File: config.mk
export PLATFORM = ihp-sg13g2
export DESIGN_NAME = dpwm_duty_sequencer
export DESIGN_NICKNAME = d
export VERILOG_FILES = /design/src/rtl/dpwm_duty_sequencer.sv
export SDC_FILE = /design/constraint.sdc
export NUM_CORES = 1
export LEC_CHECK = 0
export ABC_AREA = 1
export BUFFER_PORTS_ARGS = -buffer_cell sg13g2_buf_2
export CAP_MARGIN = 10
export CORE_MARGIN = 20
export CORE_UTILIZATION = 53
export DETAILED_ROUTE_END_ITERATION = 12
export GPL_ROUTABILITY_DRIVEN = 0
export PLACE_DENSITY = 0.79
export SKIP_CTS_REPAIR_TIMING = 1
export SLEW_MARGIN = 25
export SYNTH_ARGS = -nofsm -noshare
export SYNTH_HDL_FRONTEND = slang
export SYNTH_SLANG_ARGS = --single-unit
File: constraint.sdc
create_clock -name clk -period 1.15 [get_ports clk]
set_input_delay 0.1725 -clock clk [delete_from_list [all_inputs] [get_ports clk]]
set_output_delay 0.1725 -clock clk [all_outputs]
set_load 0.005 [all_outputs]
File: src/rtl/dpwm_duty_sequencer.sv
// Duty-command sequencer for the dithered DPWM: clamps commands, applies them on period ticks,
// and ramps start-up/shut-down when built with SOFTSTART_EN (abrupt on/off otherwise).
module dpwm_duty_sequencer #(
  parameter int              DW      = 9,
  parameter int              PERIOD  = 64,
  parameter logic [DW-1:0]   DMIN    = 9'd8,
  parameter logic [DW-1:0]   DMAX    = 9'd460,
  parameter logic [DW-1:0]   SS_STEP = 9'd4
) (
  input  logic          clk,
  input  logic          rst,
  input  logic          en,
  input  logic          cmd_valid,
  input  logic [DW-1:0] cmd_duty,
  output logic          cmd_ready,
  output logic [DW-1:0] ditherin,
  output logic          period_tick,
  output logic          ss_done,
  output logic [1:0]    state
);

  localparam int PW = (PERIOD > 1) ? $clog2(PERIOD) : 1;
  localparam logic [PW-1:0] PLAST = PW'(PERIOD - 1);

  typedef enum logic [1:0] {
    IDLE      = 2'd0,
    SOFTSTART = 2'd1,
    RUN       = 2'd2,
    SHUTDOWN  = 2'd3
  } state_t;

  state_t        state_q;
  logic [PW-1:0] pcnt;
  logic [DW-1:0] tgt;
  logic [DW-1:0] duty_q;
  logic [DW-1:0] clamped;
  logic          pend;
  logic          accept;

  if (DMIN > DMAX || SS_STEP == '0) begin : g_bad_params
    $error("dpwm_duty_sequencer: DMIN must not exceed DMAX and SS_STEP must be nonzero");
  end

  assign period_tick = (pcnt == PLAST);
  assign cmd_ready   = !pend && (state_q != SHUTDOWN);
  assign accept      = cmd_valid && cmd_ready;
  assign clamped     = (cmd_duty < DMIN) ? DMIN : ((cmd_duty > DMAX) ? DMAX : cmd_duty);
  assign state       = state_q;
  assign ditherin    = duty_q;

  always_ff @(posedge clk or posedge rst) begin
    if (rst) pcnt <= '0;
    else if (period_tick) pcnt <= '0;
    else pcnt <= pcnt + 1'b1;
  end

  // pend limits acceptance to one command per period; a same-edge accept beats the tick clear
  always_ff @(posedge clk or posedge rst) begin
    if (rst) begin
      tgt  <= DMIN;
      pend <= 1'b0;
    end else if (accept) begin
      tgt  <= clamped;
      pend <= 1'b1;
    end else if (period_tick) begin
      pend <= 1'b0;
    end
  end

`ifdef SOFTSTART_EN
  logic [DW:0]   ramp_sum;
  logic [DW:0]   ramp_diff;
  logic [DW-1:0] ramp_up;
  logic [DW-1:0] ramp_dn;

  assign ramp_sum  = {1'b0, duty_q} + {1'b0, SS_STEP};
  assign ramp_diff = {1'b0, duty_q} - {1'b0, SS_STEP};
  assign ramp_up   = (ramp_sum >= {1'b0, tgt}) ? tgt : ramp_sum[DW-1:0];
  assign ramp_dn   = ramp_diff[DW] ? '0 : ramp_diff[DW-1:0];
`endif

  // state follows en on any edge; the applied duty only moves on tick edges
  always_ff @(posedge clk or posedge rst) begin
    if (rst) begin
      state_q <= IDLE;
      duty_q  <= '0;
      ss_done <= 1'b0;
    end else begin
      case (state_q)
        IDLE: begin
          if (period_tick) duty_q <= '0;
`ifdef SOFTSTART_EN
          if (en) state_q <= SOFTSTART;
`else
          if (en) begin
            state_q <= RUN;
            ss_done <= 1'b1;
          end
`endif
        end
`ifdef SOFTSTART_EN
        SOFTSTART: begin
          if (period_tick) duty_q <= ramp_up;
          if (!en) state_q <= SHUTDOWN;
          else if (period_tick && ramp_up == tgt) begin
            state_q <= RUN;
            ss_done <= 1'b1;
          end
        end
`endif
        RUN: begin
          if (period_tick) duty_q <= tgt;
          if (!en) begin
            state_q <= SHUTDOWN;
            ss_done <= 1'b0;
          end
        end
        SHUTDOWN: begin
`ifdef SOFTSTART_EN
          if (period_tick) duty_q <= ramp_dn;
          if (en) state_q <= SOFTSTART;
          else if (period_tick && ramp_dn == '0) state_q <= IDLE;
`else
          if (period_tick) duty_q <= '0;
          if (en) begin
            state_q <= RUN;
            ss_done <= 1'b1;
          end else if (period_tick) begin
            state_q <= IDLE;
          end
`endif
        end
        default: state_q <= IDLE;
      endcase
    end
  end

endmodule

==> run summary, run 1 <==
The number of CTS-inserted buffers is 5. The total number of vias came out at ~1,000. Across the run, the number of max-cap violations was 0. The data required time at the worst endpoint came out at between 0.9 and 1 ns. The number of tap cells inserted is 0.

Power spread over the standard cell area amounts to between 600 and 700 nW/um^2. The share of the synthesized area in compound gates (AO/OA/AOI/OAI) came out at under 10%. The arrival time reported for the critical path endpoint came out at about 0.93 ns. After synthesis, the largest family of logic cells by area is simple AND/OR/NAND/NOR gates.

Registers take ~1400 sq um. The number of different library cells used by synthesis comes to 19. The number of antenna violations at the first check in global routing is 0. Setup repair after global routing could not meet its margin everywhere.

In this run the cell area of the synthesized design comes to between 2000 and 2500 sq um. The power share of the sequential group is about four fifths. The number of fill cells in the layout came out at 190.

Dividing the detail-routed wire length by the instance count gives approximately 21 microns. The share of the synthesized area in the top cell type came out at 61.5%. The number of storage elements in the synthesis netlist is 28. The average vias per placed instance came out at about 5.7. The core region area came out at around 3900 sq um.

The final number of max-transition violations came to 0. The floorplan die width is around 100 microns. The cell sitting at the root of the clock tree is a buf_2.

The number of max-fanout violations in the final report is 0. The total power is roughly 1.6 mW. The number of clock sinks seen by CTS came out at 28. The worst hold path startpoint is cmd_duty[0]. The die covers approximately 11,000 sq um. The detailed-placement wirelength estimate came out at 3.00 mm. The worst clock skew came out at 0.00744 ns. The Metal3 wirelength from detailed routing is roughly 1.7 mm. The number of DRC violations after detailed-routing iteration 0 came out at 36.

Of all cell types, the one taking the most synthesized area is dfrbpq_1. The most critical setup path has its startpoint at pcnt[0]. The worst ir drop on vdd came out at about 5.2 mV. At the placement stage, the worst setup path has a slack of about 0.13 ns. The number of H-tree branching levels is 2. In this run, the clock network consumes around 17% of the power. The worst setup path is launched from a flop. The clock-pin transition on the worst setup and hold timing paths is about 0.070 ns. The count of placed standard cells including taps is 165. For the final routed database, the setup TNS stands at 0 ns. Of the total synthesized cell area, the portion taken by XOR and XNOR cells is under 10%. The critical path endpoint category is an output port. In the post-route analysis, the smallest setup slack over all paths is ~0.048 ns.

The number of hold violations in the final report came out at 0. Global routing finished with a remaining overflow of 0. From bottom edge to top edge, the die measures ~100 microns.

The starting utilization of the core area came out at 57.3%. The first global-routing pass estimated approximately 6.1 mm of wire. The flow ran to the end, and the final reports show no timing, DRC or antenna violations. The repair_antennas step left the layout with diodes totalling 0. After synthesis, the cell types taking the most area are dfrbpq_1 62%, nand2_1 13%, nand4_1 4.4%, inv_1 4.1%, nand3_1 2.8%.

The residual DRC count came out at 0. The maximum achievable frequency came out at between 0.9 and 1 GHz. The largest buffer count on any clock path is 2.

The most common cell after layout, fill and taps aside is nand2_1. Row generation in the floorplan step produced 16 rows. The routed length on Metal4 came out at 47 microns.

Global routing used 5.13% of the available tracks. The critical path is of the flop to output port type. The count of non-filler cells in the finished layout is around 170. The logic gate share of total power came out at 3.6%. In the layout the commonest cells are 38 x nand2_1, 32 x buf_2, 26 x dfrbpq_1. The highest net fanout along the worst path is 5. The internal power is about 1.4 mW.

The fraction of the yosys area taken by sequential cells came out at 61.5%. The share of the cycle needed by the critical path after routing came out at 95.8%. The total cell area at the placement stage is 2520 sq um. The detailed-routing iteration count for the pre-antenna-repair pass is 4. For this design the total switching power over the nets is roughly 0.22 mW. The final wirelength is roughly 3.7 mm. The final critical-path required period came out at between 1 and 1.5 ns.

The worst hold path belongs to the class input pin to flop. The post-route cell area is around 2600 sq um. In this run the critical register-to-register path is launched from pcnt[0].

For this design the top-level I/O count stands at 27. The worst-margin pin slew came out at roughly 0.22 ns. Counting every instance in the synthesized netlist gives around 130. Each instance of the synthesized netlist takes up on average about 17 sq um.

In this run the tightest slew margin relative to its limit is between 90% and 100%. Of the total power, the share spent switching nets is about an eighth. The total leakage power came out at approximately 94 nW. The final hold slack is between 0.1 and 0.15 ns. The clock tree from TritonCTS is done. The area growth from synthesis to layout is 16.9%.

The utilization after layout is between 60% and 70%. Counting every net in the synthesized netlist gives roughly 150. The number of buffers added on ports is 26. Once detail routing completed, the nets flagged for antenna violations numbered 0. Entering global routing, the biggest net connects 9 pins. For this block, wires on Metal2 add up to 2.03 mm. At the later pin of the worst-skew pair, clock insertion delay measures 0.20 ns. The basic-gate share of the synthesized area counting and, or, nand and nor cells came out at 25.3%. The number of global-route vias before repair came out at ~1,000. Measured against the total synthesized area, the mux share comes to 0%. The area occupied by multi-input gates is 729 sq um. Setup violations remaining at the end of the flow were counted as 0. For this run, the number of Yosys warnings is 1.

In the final design database the tool counted between 150 and 200 nets. The post-route netlist has 22.4% of its cells at a drive strength greater than 1.
## cells in the mapped netlist
| cell | number |
|---|---|
| a21o_1 | 2 |
| nand3_1 | 7 |
| a21oi_1 | 3 |
| buf_1 | 3 |
| nor3_1 | 3 |
| nand2_1 | 39 |
| xor2_1 | 2 |
| nor3_2 | 1 |
| nand2_2 | 1 |
| dfrbpq_1 | 28 |
| nor2_1 | 4 |
| xnor2_1 | 1 |
| a22oi_1 | 1 |
| o21ai_1 | 6 |
| inv_1 | 17 |
| nand4_1 | 9 |
| nand2b_1 | 2 |
| buf_2 | 2 |
| nor2b_1 | 2 |
## area by class of cell
class | instances | area share [%]
clock buffers | 5 | 1.74
inverters | 17 | 3.62
multi-input cells | 83 | 28.0
flip-flops and latches | 28 | 52.7
repair buffers | 41 | 13.9
## worst max-delay path: stages (launching register included)
cell and delay [ns]:
dfrbpq_2 0.21, nand3_1 0.11, nor3_2 0.19, nand2_2 0.10, inv_2 0.05, buf_2 0.08
## power by group through the flow
| stage | combinational [mW] | sequential, mW | clock (mW) |
|---|---|---|---|
| after floorplan | 0.0250 | 1.31 | 0 |
| after global placement | 0.0547 | 1.31 | 0 |
| after detailed placement | 0.0582 | 1.31 | 0 |
| after CTS | 0.0586 | 1.28 | 0.274 |
| after global routing | 0.0646 | 1.28 | 0.298 |
| final | 0.0584 | 1.29 | 0.266 |
## worst paths after layout
kind	cells after the start	end	slack, ns
max	5	period_tick	0.05
min	3	tgt[0]	0.15
max reg2reg	6	ditherin[0]	0.10
min reg2reg	1	pcnt[0]	0.26
max in group asynchronous	3	tgt[2]	0.63
min in group asynchronous	2	tgt[8]	0.23
## flip-flops by register name (all words and copies together), names as in the netlist
signal	cells
ditherin	9
tgt	9
pcnt	6
state	2
pend	1
ss_done	1
## logic make-up after synthesis
logic type	count (synthesis)
simple gates	68
flops	28
buf+inv	22
compound gates	12
xor+xnor	3
## per-layer routing
layer	global-route usage, %	up-vias	share of wire, %
Metal3	8.00	14	44
Metal4	0	0	1.3
Metal1	-	533	-
Metal2	13.2	446	54
Metal5	0	-	0
(Power assumes the default switching activity.)
==> inputs of run 2 (changes only) <==
- RECOVER_POWER: unset -> 25
- REMOVE_ABC_BUFFERS: unset -> 1
==> run 2 against run 1 <==
Effect of this change: critical path depth stayed put; register-to-register slack worse by 0.03 ns; largest power group unchanged; setup slack better by 0.0017 ns; combinational power is 8.6% lower; non-clock buffer count stayed put; hold slack worse by 0.0059 ns; die area stayed put; sequential share of layout area is 0.26 points higher; global-route usage is 0.27 points lower; wire length is 6.2% lower; first-iteration DRC count is 72% higher.
==> run summary, run 2 (synthesis results as in run 1) <==
Result of the run: completed (unchanged). The worst hold path startpoint is cmd_duty[1] (was cmd_duty[0]). The layout net count is 189 (unchanged).

The number of tap cells inserted was 0 (unchanged). The number of H-tree branching levels came to 2 (unchanged). The clock tree from TritonCTS is done (unchanged). The detailed-placement wirelength estimate came to 2.83 mm (was 3.00 mm). The number of DRC violations after detailed-routing iteration 0 came out at 62 (was 36).

The number of CTS-inserted buffers came out at 5 (unchanged). The critical path endpoint category is an output port (unchanged). The detailed-routing iteration count for the pre-antenna-repair pass is 4 (unchanged).

Cell chain of the critical path: nand3_1 > nor3_2 > nand2_2 > inv_2 > buf_2 (unchanged). The internal power is 1.39 mW (was 1.40 mW). The residual DRC count is 0 (unchanged). The delay of the slowest critical-path stage came out at 0.21 ns (about the same). The clock tree root driver cell was buf_2 (unchanged).

The setup slack on the worst flop-to-flop path is 0.07 ns (was 0.10 ns). The critical register-to-register path startpoint is pcnt[0] (unchanged). The number of buffers added on ports was 26 (unchanged). The worst min-delay path endpoint is tgt[1] (was tgt[0]). The power density relative to cell area came to 618 nW/um^2 (about the same). The antenna diode count is 0 (unchanged).

The capturing point of the worst reg2reg path is ditherin[8] (was ditherin[0]). The power share of the sequential group came out at 80.3% (was 79.9%). The highest net fanout along the worst path came out at 4 (was 5). The global routing usage summed across all routing layers came out at 4.86% (was 5.13%).

The final hold slack is 0.143 ns (was 0.149 ns). The number of ports placed on the die boundary came to 27 (unchanged). The total negative setup slack was 0 ns (unchanged). The number of global-route vias before repair is 989 (was 1,024). The number of endpoints failing setup at the final stage came to 0 (unchanged). The starting utilization of the core area came out at 57.3% (unchanged). The number of clock sinks seen by CTS came out at 28 (unchanged).

The total number of vias came out at 931 (was 993). The number of max-fanout violations in the final report came to 0 (unchanged). The worst ir drop on vdd is 3.87 mV (was 5.25 mV).

The logic gate share of total power came out at 3.3% (was 3.6%). The area growth from synthesis to layout is 16.4% (was 16.9%). The final number of max-transition violations came to 0 (unchanged). The final critical-path required period came out at 1.10 ns (about the same). The maximum achievable frequency came out at 0.909 GHz (was 0.907 GHz). The fraction of layout instances using a drive strength above 1 is 23.0% (was 22.4%).

The clock network power share is 16.4% (was 16.5%). The net switching share of the total power is 13.1% (was 13.4%). The number of cells on the worst hold path is 3 (unchanged). The number of fill cells in the layout came out at 196 (was 190). RSZ-0062 raised after global routing: true (unchanged).

The later-pin clock latency in the skew report was 0.20 ns (about the same). The share of the cycle needed by the critical path after routing is 95.7% (was 95.8%). The clock-pin transition on the worst setup and hold timing paths was 0.07 ns (about the same). The count of standard-cell rows came out at 16 (unchanged). The routed wire length per instance came to 20.1 microns (was 21.5 microns). The cell with the largest stage delay on the worst path is dfrbpq_2 (unchanged).

The arrival time reported for the critical path endpoint is 0.93 ns (about the same). The largest buffer count on any clock path came out at 2 (unchanged). The wire length of the first global-routing pass is 5.77 mm (was 6.11 mm). The total global routing overflow came out at 0 (unchanged). The number of nets with antenna violations after detailed routing was 0 (unchanged). The category of the most critical setup path was flop to output port (unchanged). The most common cell after layout, fill and taps aside is nand2_1 (unchanged). The data required time at the worst endpoint came out at 0.98 ns (about the same). The headroom to the max-slew limit came out at 90.5% (was 91.3%). The worst reg-to-reg path cell count is 7 (was 6). The total leakage power is 93.7 nW (was 94.1 nW). The worst min-delay path category was input pin to flop (unchanged). The average vias per placed instance came out at 5.35 (was 5.71). The largest net degree at the start of global routing was 9 (unchanged).

The number of buffer and inverter stages on the critical path came to 2 (unchanged). The worst clock skew is 0.00506 ns (was 0.00744 ns). The number of hold violations in the final report came out at 0 (unchanged). The number of antenna violations at the first check in global routing is 0 (unchanged). The reported net switching power is 0.210 mW (was 0.215 mW).

The worst-margin pin slew is 0.238 ns (was 0.219 ns). The floorplan die area is 11,000 sq um (unchanged). The overall die height came to 105 microns (unchanged). The number of violations of the max-capacitance limit came out at 0 (unchanged).

The utilization after layout came to 66.7% (was 67.0%). The final wirelength is 3.50 mm (was 3.73 mm). The core region area came to 3890 sq um (unchanged). The floorplan die width was 105 microns (unchanged). The critical path startpoint category is a flop (unchanged). Highest-count cells in the layout ignoring fill and taps: 38 x nand2_1, 34 x buf_2, 26 x dfrbpq_1 (was 38 x nand2_1, 32 x buf_2, 26 x dfrbpq_1).

The family with the most delay on the worst path was simple AND/OR/NAND/NOR gates (unchanged).
run 2: worst max path at each step:
stage	from	endpoint	slack, ns	cells past startpoint
final	pcnt[0]	period_tick	0.05	5
after floorplan	pcnt[0]	ditherin[0]	-0.02	5
after global routing	pcnt[0]	period_tick	-0.04	5
after detailed placement	pcnt[0]	ditherin[8]	0.09	6
after CTS	pcnt[0]	period_tick	-0.08	5
after global placement	pcnt[0]	ditherin[0]	0.18	6
run 2: power groups by stage:
| stage | Combinational, mW | Clock (mW) | Sequential, mW |
|---|---|---|---|
| floorplan | 0.0244 | 0 | 1.31 |
| global placement | 0.0510 | 0 | 1.31 |
| detailed placement | 0.0540 | 0 | 1.31 |
| CTS | 0.0543 | 0.272 | 1.29 |
| global route | 0.0605 | 0.304 | 1.28 |
| finish | 0.0534 | 0.262 | 1.29 |
run 2: layout make-up:
type                       instances  area [sq um]  area share (%)
sequential                        28          1380            53.0
multi-input combinational         83           729            28.1
timing repair buffer              41           350            13.5
inverter                          17          94.3            3.64
clock buffer                       5          45.4            1.75
run 2: through the flow:
| stage | setup slack, ns | power (mW) | area [sq um] | instances |
|---|---|---|---|---|
| 3_3_place_gp | 0.181 | 1.36 | 2510 | 165 |
| 5_1_grt | -0.0400 | 1.65 | 2590 | 174 |
| 6_report | 0.0495 | 1.60 | 2590 | 174 |
| 3_5_place_dp | 0.0879 | 1.37 | 2510 | 165 |
| 4_1_cts | -0.0800 | 1.61 | 2550 | 170 |
| 2_1_floorplan | -0.0166 | 1.34 | 2190 | 128 |
run 2: per-layer routing:
metal   up-vias  routed length (microns)  GRT usage [%]
Metal4        0                       52              0
Metal3       10                     1540           7.54
Metal5        -                        0              0
Metal1      533                        -              -
Metal2      388                     1910           12.6
run 2: worst min-delay path, delay by kind of cell:
family / cells / cell delay [ns]
buf+inv: 1 / 0.06
simple gates: 2 / 0.08
==> inputs of run 3 (changes only) <==
- GPL_TIMING_DRIVEN: unset -> 0
- REMOVE_ABC_BUFFERS: 1 -> unset
==> run 3 against run 2 <==
Effect of this change: clock-buffer cell count did not move; final area rose by 3.6%; highest routed layer is now Metal5; maximum frequency fell by 3.5%; clock power rose by 3%; wire length rose by 21%; largest cell class unchanged; power rose by 0.66%; setup slack got worse by 0.040 ns; utilization rose by 2.4 points; first-iteration DRC count fell by 9.7%.
==> run summary, run 3 (synthesis results as in run 1) <==
The detailed-routing iteration count for the pre-antenna-repair pass is 4 (unchanged). The critical path depth in cells came to 5 (unchanged). The most common cell after layout, fill and taps aside was nand2_1 (unchanged). Highest-count cells in the layout ignoring fill and taps: 38 x nand2_1, 34 x buf_2, 26 x dfrbpq_1 (unchanged). The category of the most critical setup path is flop to output port (unchanged). The highest net fanout along the worst path is 4 (unchanged). The number of clock sinks seen by CTS is 28 (unchanged). The final critical-path required period came out at 1.14 ns (was 1.10 ns).

The arrival time reported for the critical path endpoint is 0.97 ns (was 0.93 ns). The total leakage power was 88.9 nW (was 93.7 nW). The critical path endpoint category is an output port (unchanged). The number of H-tree branching levels came out at 2 (unchanged).

The number of hold violations in the final report is 0 (unchanged). The count of placed standard cells including taps is 169 (was 165). Result of the run: completed (unchanged).

The final wirelength came out at 4.23 mm (was 3.50 mm). The clock tree from TritonCTS is done (unchanged). The family with the most delay on the worst path is simple AND/OR/NAND/NOR gates (unchanged). The worst hold path startpoint is cmd_duty[0] (was cmd_duty[1]). The average vias per placed instance came to 5.97 (was 5.35). The Metal2 wire length is 2.29 mm (was 1.91 mm). The maximum achievable frequency came out at 0.877 GHz (was 0.909 GHz). The largest buffer count on any clock path came out at 2 (unchanged). The total number of vias is 1,080 (was 931). The routed wire length per instance is 23.4 microns (was 20.1 microns).

The number of tap cells inserted came to 0 (unchanged). The area growth from synthesis to layout is 20.6% (was 16.4%). The clock-pin transition on the worst setup and hold timing paths is 0.08 ns (was 0.07 ns). The share of the cycle needed by the critical path after routing came to 99.2% (was 95.7%). The number of violations of the max-capacitance limit is 0 (unchanged). Cell chain of the critical path: nand3_1 > nor3_2 > nand2_2 > inv_4 > buf_8 (was nand3_1 > nor3_2 > nand2_2 > inv_2 > buf_2). The antenna diode count came out at 0 (unchanged). The largest net degree at the start of global routing came out at 9 (unchanged). The Metal3 wirelength from detailed routing is 1.68 mm (was 1.54 mm). The detailed-placement wirelength estimate came out at 3.16 mm (was 2.83 mm). The count of standard-cell rows is 16 (unchanged).

The worst min-delay path endpoint is tgt[0] (was tgt[1]). The worst ir drop on vdd came to 4.10 mV (was 3.87 mV). The number of endpoints failing setup at the final stage is 0 (unchanged).

The global routing usage summed across all routing layers is 5.65% (was 4.86%). The number of DRC violations after detailed-routing iteration 0 is 56 (was 62). The worst reg-to-reg path cell count came to 6 (was 7). The power density relative to cell area came to 601 nW/um^2 (was 618 nW/um^2). The number of max-fanout violations in the final report is 0 (unchanged). The number of fill cells in the layout is 195 (was 196). The total global routing overflow is 0 (unchanged). The worst clock skew came to 0.00493 ns (was 0.00506 ns). The wire length of the first global-routing pass is 6.69 mm (was 5.77 mm). The headroom to the max-slew limit is 90.3% (was 90.5%). The critical register-to-register path startpoint is pcnt[1] (was pcnt[0]). The starting utilization of the core area came to 57.3% (unchanged). The number of ports placed on the die boundary came out at 27 (unchanged). The worst min-delay path category is input pin to flop (unchanged). The floorplan die width came out at 105 microns (unchanged). The number of cells on the worst hold path is 3 (unchanged).

The cell with the largest stage delay on the worst path is dfrbpq_2 (unchanged). The capturing point of the worst reg2reg path is ditherin[5] (was ditherin[8]). The routed length on Metal4 is 246 microns (was 52 microns). The number of buffers added on ports came out at 26 (unchanged).

The final hold slack is 0.139 ns (was 0.143 ns). The residual DRC count is 0 (unchanged). The number of CTS-inserted buffers came out at 5 (unchanged).

The worst-margin pin slew was 0.244 ns (was 0.238 ns). The layout net count came out at 196 (was 189). RSZ-0062 raised after global routing: true (unchanged).

The floorplan die area is 11,000 sq um (unchanged). The clock tree root driver cell is buf_2 (unchanged). The delay of the slowest critical-path stage came out at 0.21 ns (about the same).

The number of global-route vias before repair came out at 1,079 (was 989). The fraction of layout instances using a drive strength above 1 came out at 23.8% (was 23.0%). The number of buffer and inverter stages on the critical path is 2 (unchanged).

The overall die height came out at 105 microns (unchanged). The critical path startpoint category was a flop (unchanged). The later-pin clock latency in the skew report is 0.21 ns (was 0.20 ns).

The core region area came out at 3890 sq um (unchanged). The final number of max-transition violations is 0 (unchanged). The number of antenna violations at the first check in global routing came to 0 (unchanged). The count of non-filler cells in the finished layout was 181 (was 174). The data required time at the worst endpoint is 0.98 ns (about the same). The setup slack on the worst flop-to-flop path is 0.06 ns (was 0.07 ns). The number of nets with antenna violations after detailed routing came out at 0 (unchanged).
-- run 3: layout make-up --
| type | count | area (sq um) | area share, % |
|---|---|---|---|
| buffer | 5 | 39.9 | 1.48 |
| clock buffer | 5 | 45.4 | 1.69 |
| inverter | 17 | 98.0 | 3.64 |
| multi-input combinational | 83 | 729 | 27.1 |
| sequential | 28 | 1380 | 51.1 |
| timing repair buffer | 43 | 401 | 14.9 |
-- run 3: worst reg2reg max path, delay by kind of cell, from the launching register on --
family | cells | stage delay (ns)
buf+inv | 2 | 0.22
flops | 1 | 0.21
simple gates | 4 | 0.53
-- run 3: worst max-delay path by stage --
| stage | startpoint | end | slack (ns) |
|---|---|---|---|
| after CTS | pcnt[1] | period_tick | -0.08 |
| final | pcnt[1] | period_tick | 0.009 |
| after floorplan | pcnt[0] | ditherin[3] | 0.26 |
| after detailed placement | pcnt[0] | ditherin[7] | -0.03 |
| after global routing | pcnt[1] | period_tick | -0.09 |
| after global placement | rst | tgt[3] | 0.08 |
-- run 3: metrics by stage --
stage                     utilization (%)  power, mW  setup WS (ns)  setup TNS, ns  cell area [sq um]
after CTS                            66.4       1.62        -0.0814         -0.302               2580
after detailed placement             65.3       1.37        -0.0268        -0.0268               2540
final                                69.1       1.61        0.00915              0               2690
after floorplan                         -       1.34          0.264              0               2230
after global placement               63.4       1.36         0.0809              0               2470
after global routing                 69.1       1.66        -0.0875         -0.149               2690
-- run 3: power by group --
group          switching, mW  internal [mW]
clock                  0.182         0.0876
sequential           0.00300           1.28
combinational         0.0346         0.0230
total                  0.220           1.40
-- run 3: per-layer routing --
layer | global-route usage (%) | up-vias | part of all wire, %
Metal1 | - | 546 | -
Metal2 | 15.5 | 490 | 54
Metal3 | 8.07 | 42 | 40
Metal4 | 0 | 2 | 5.8
Metal5 | 0 | - | 0.31
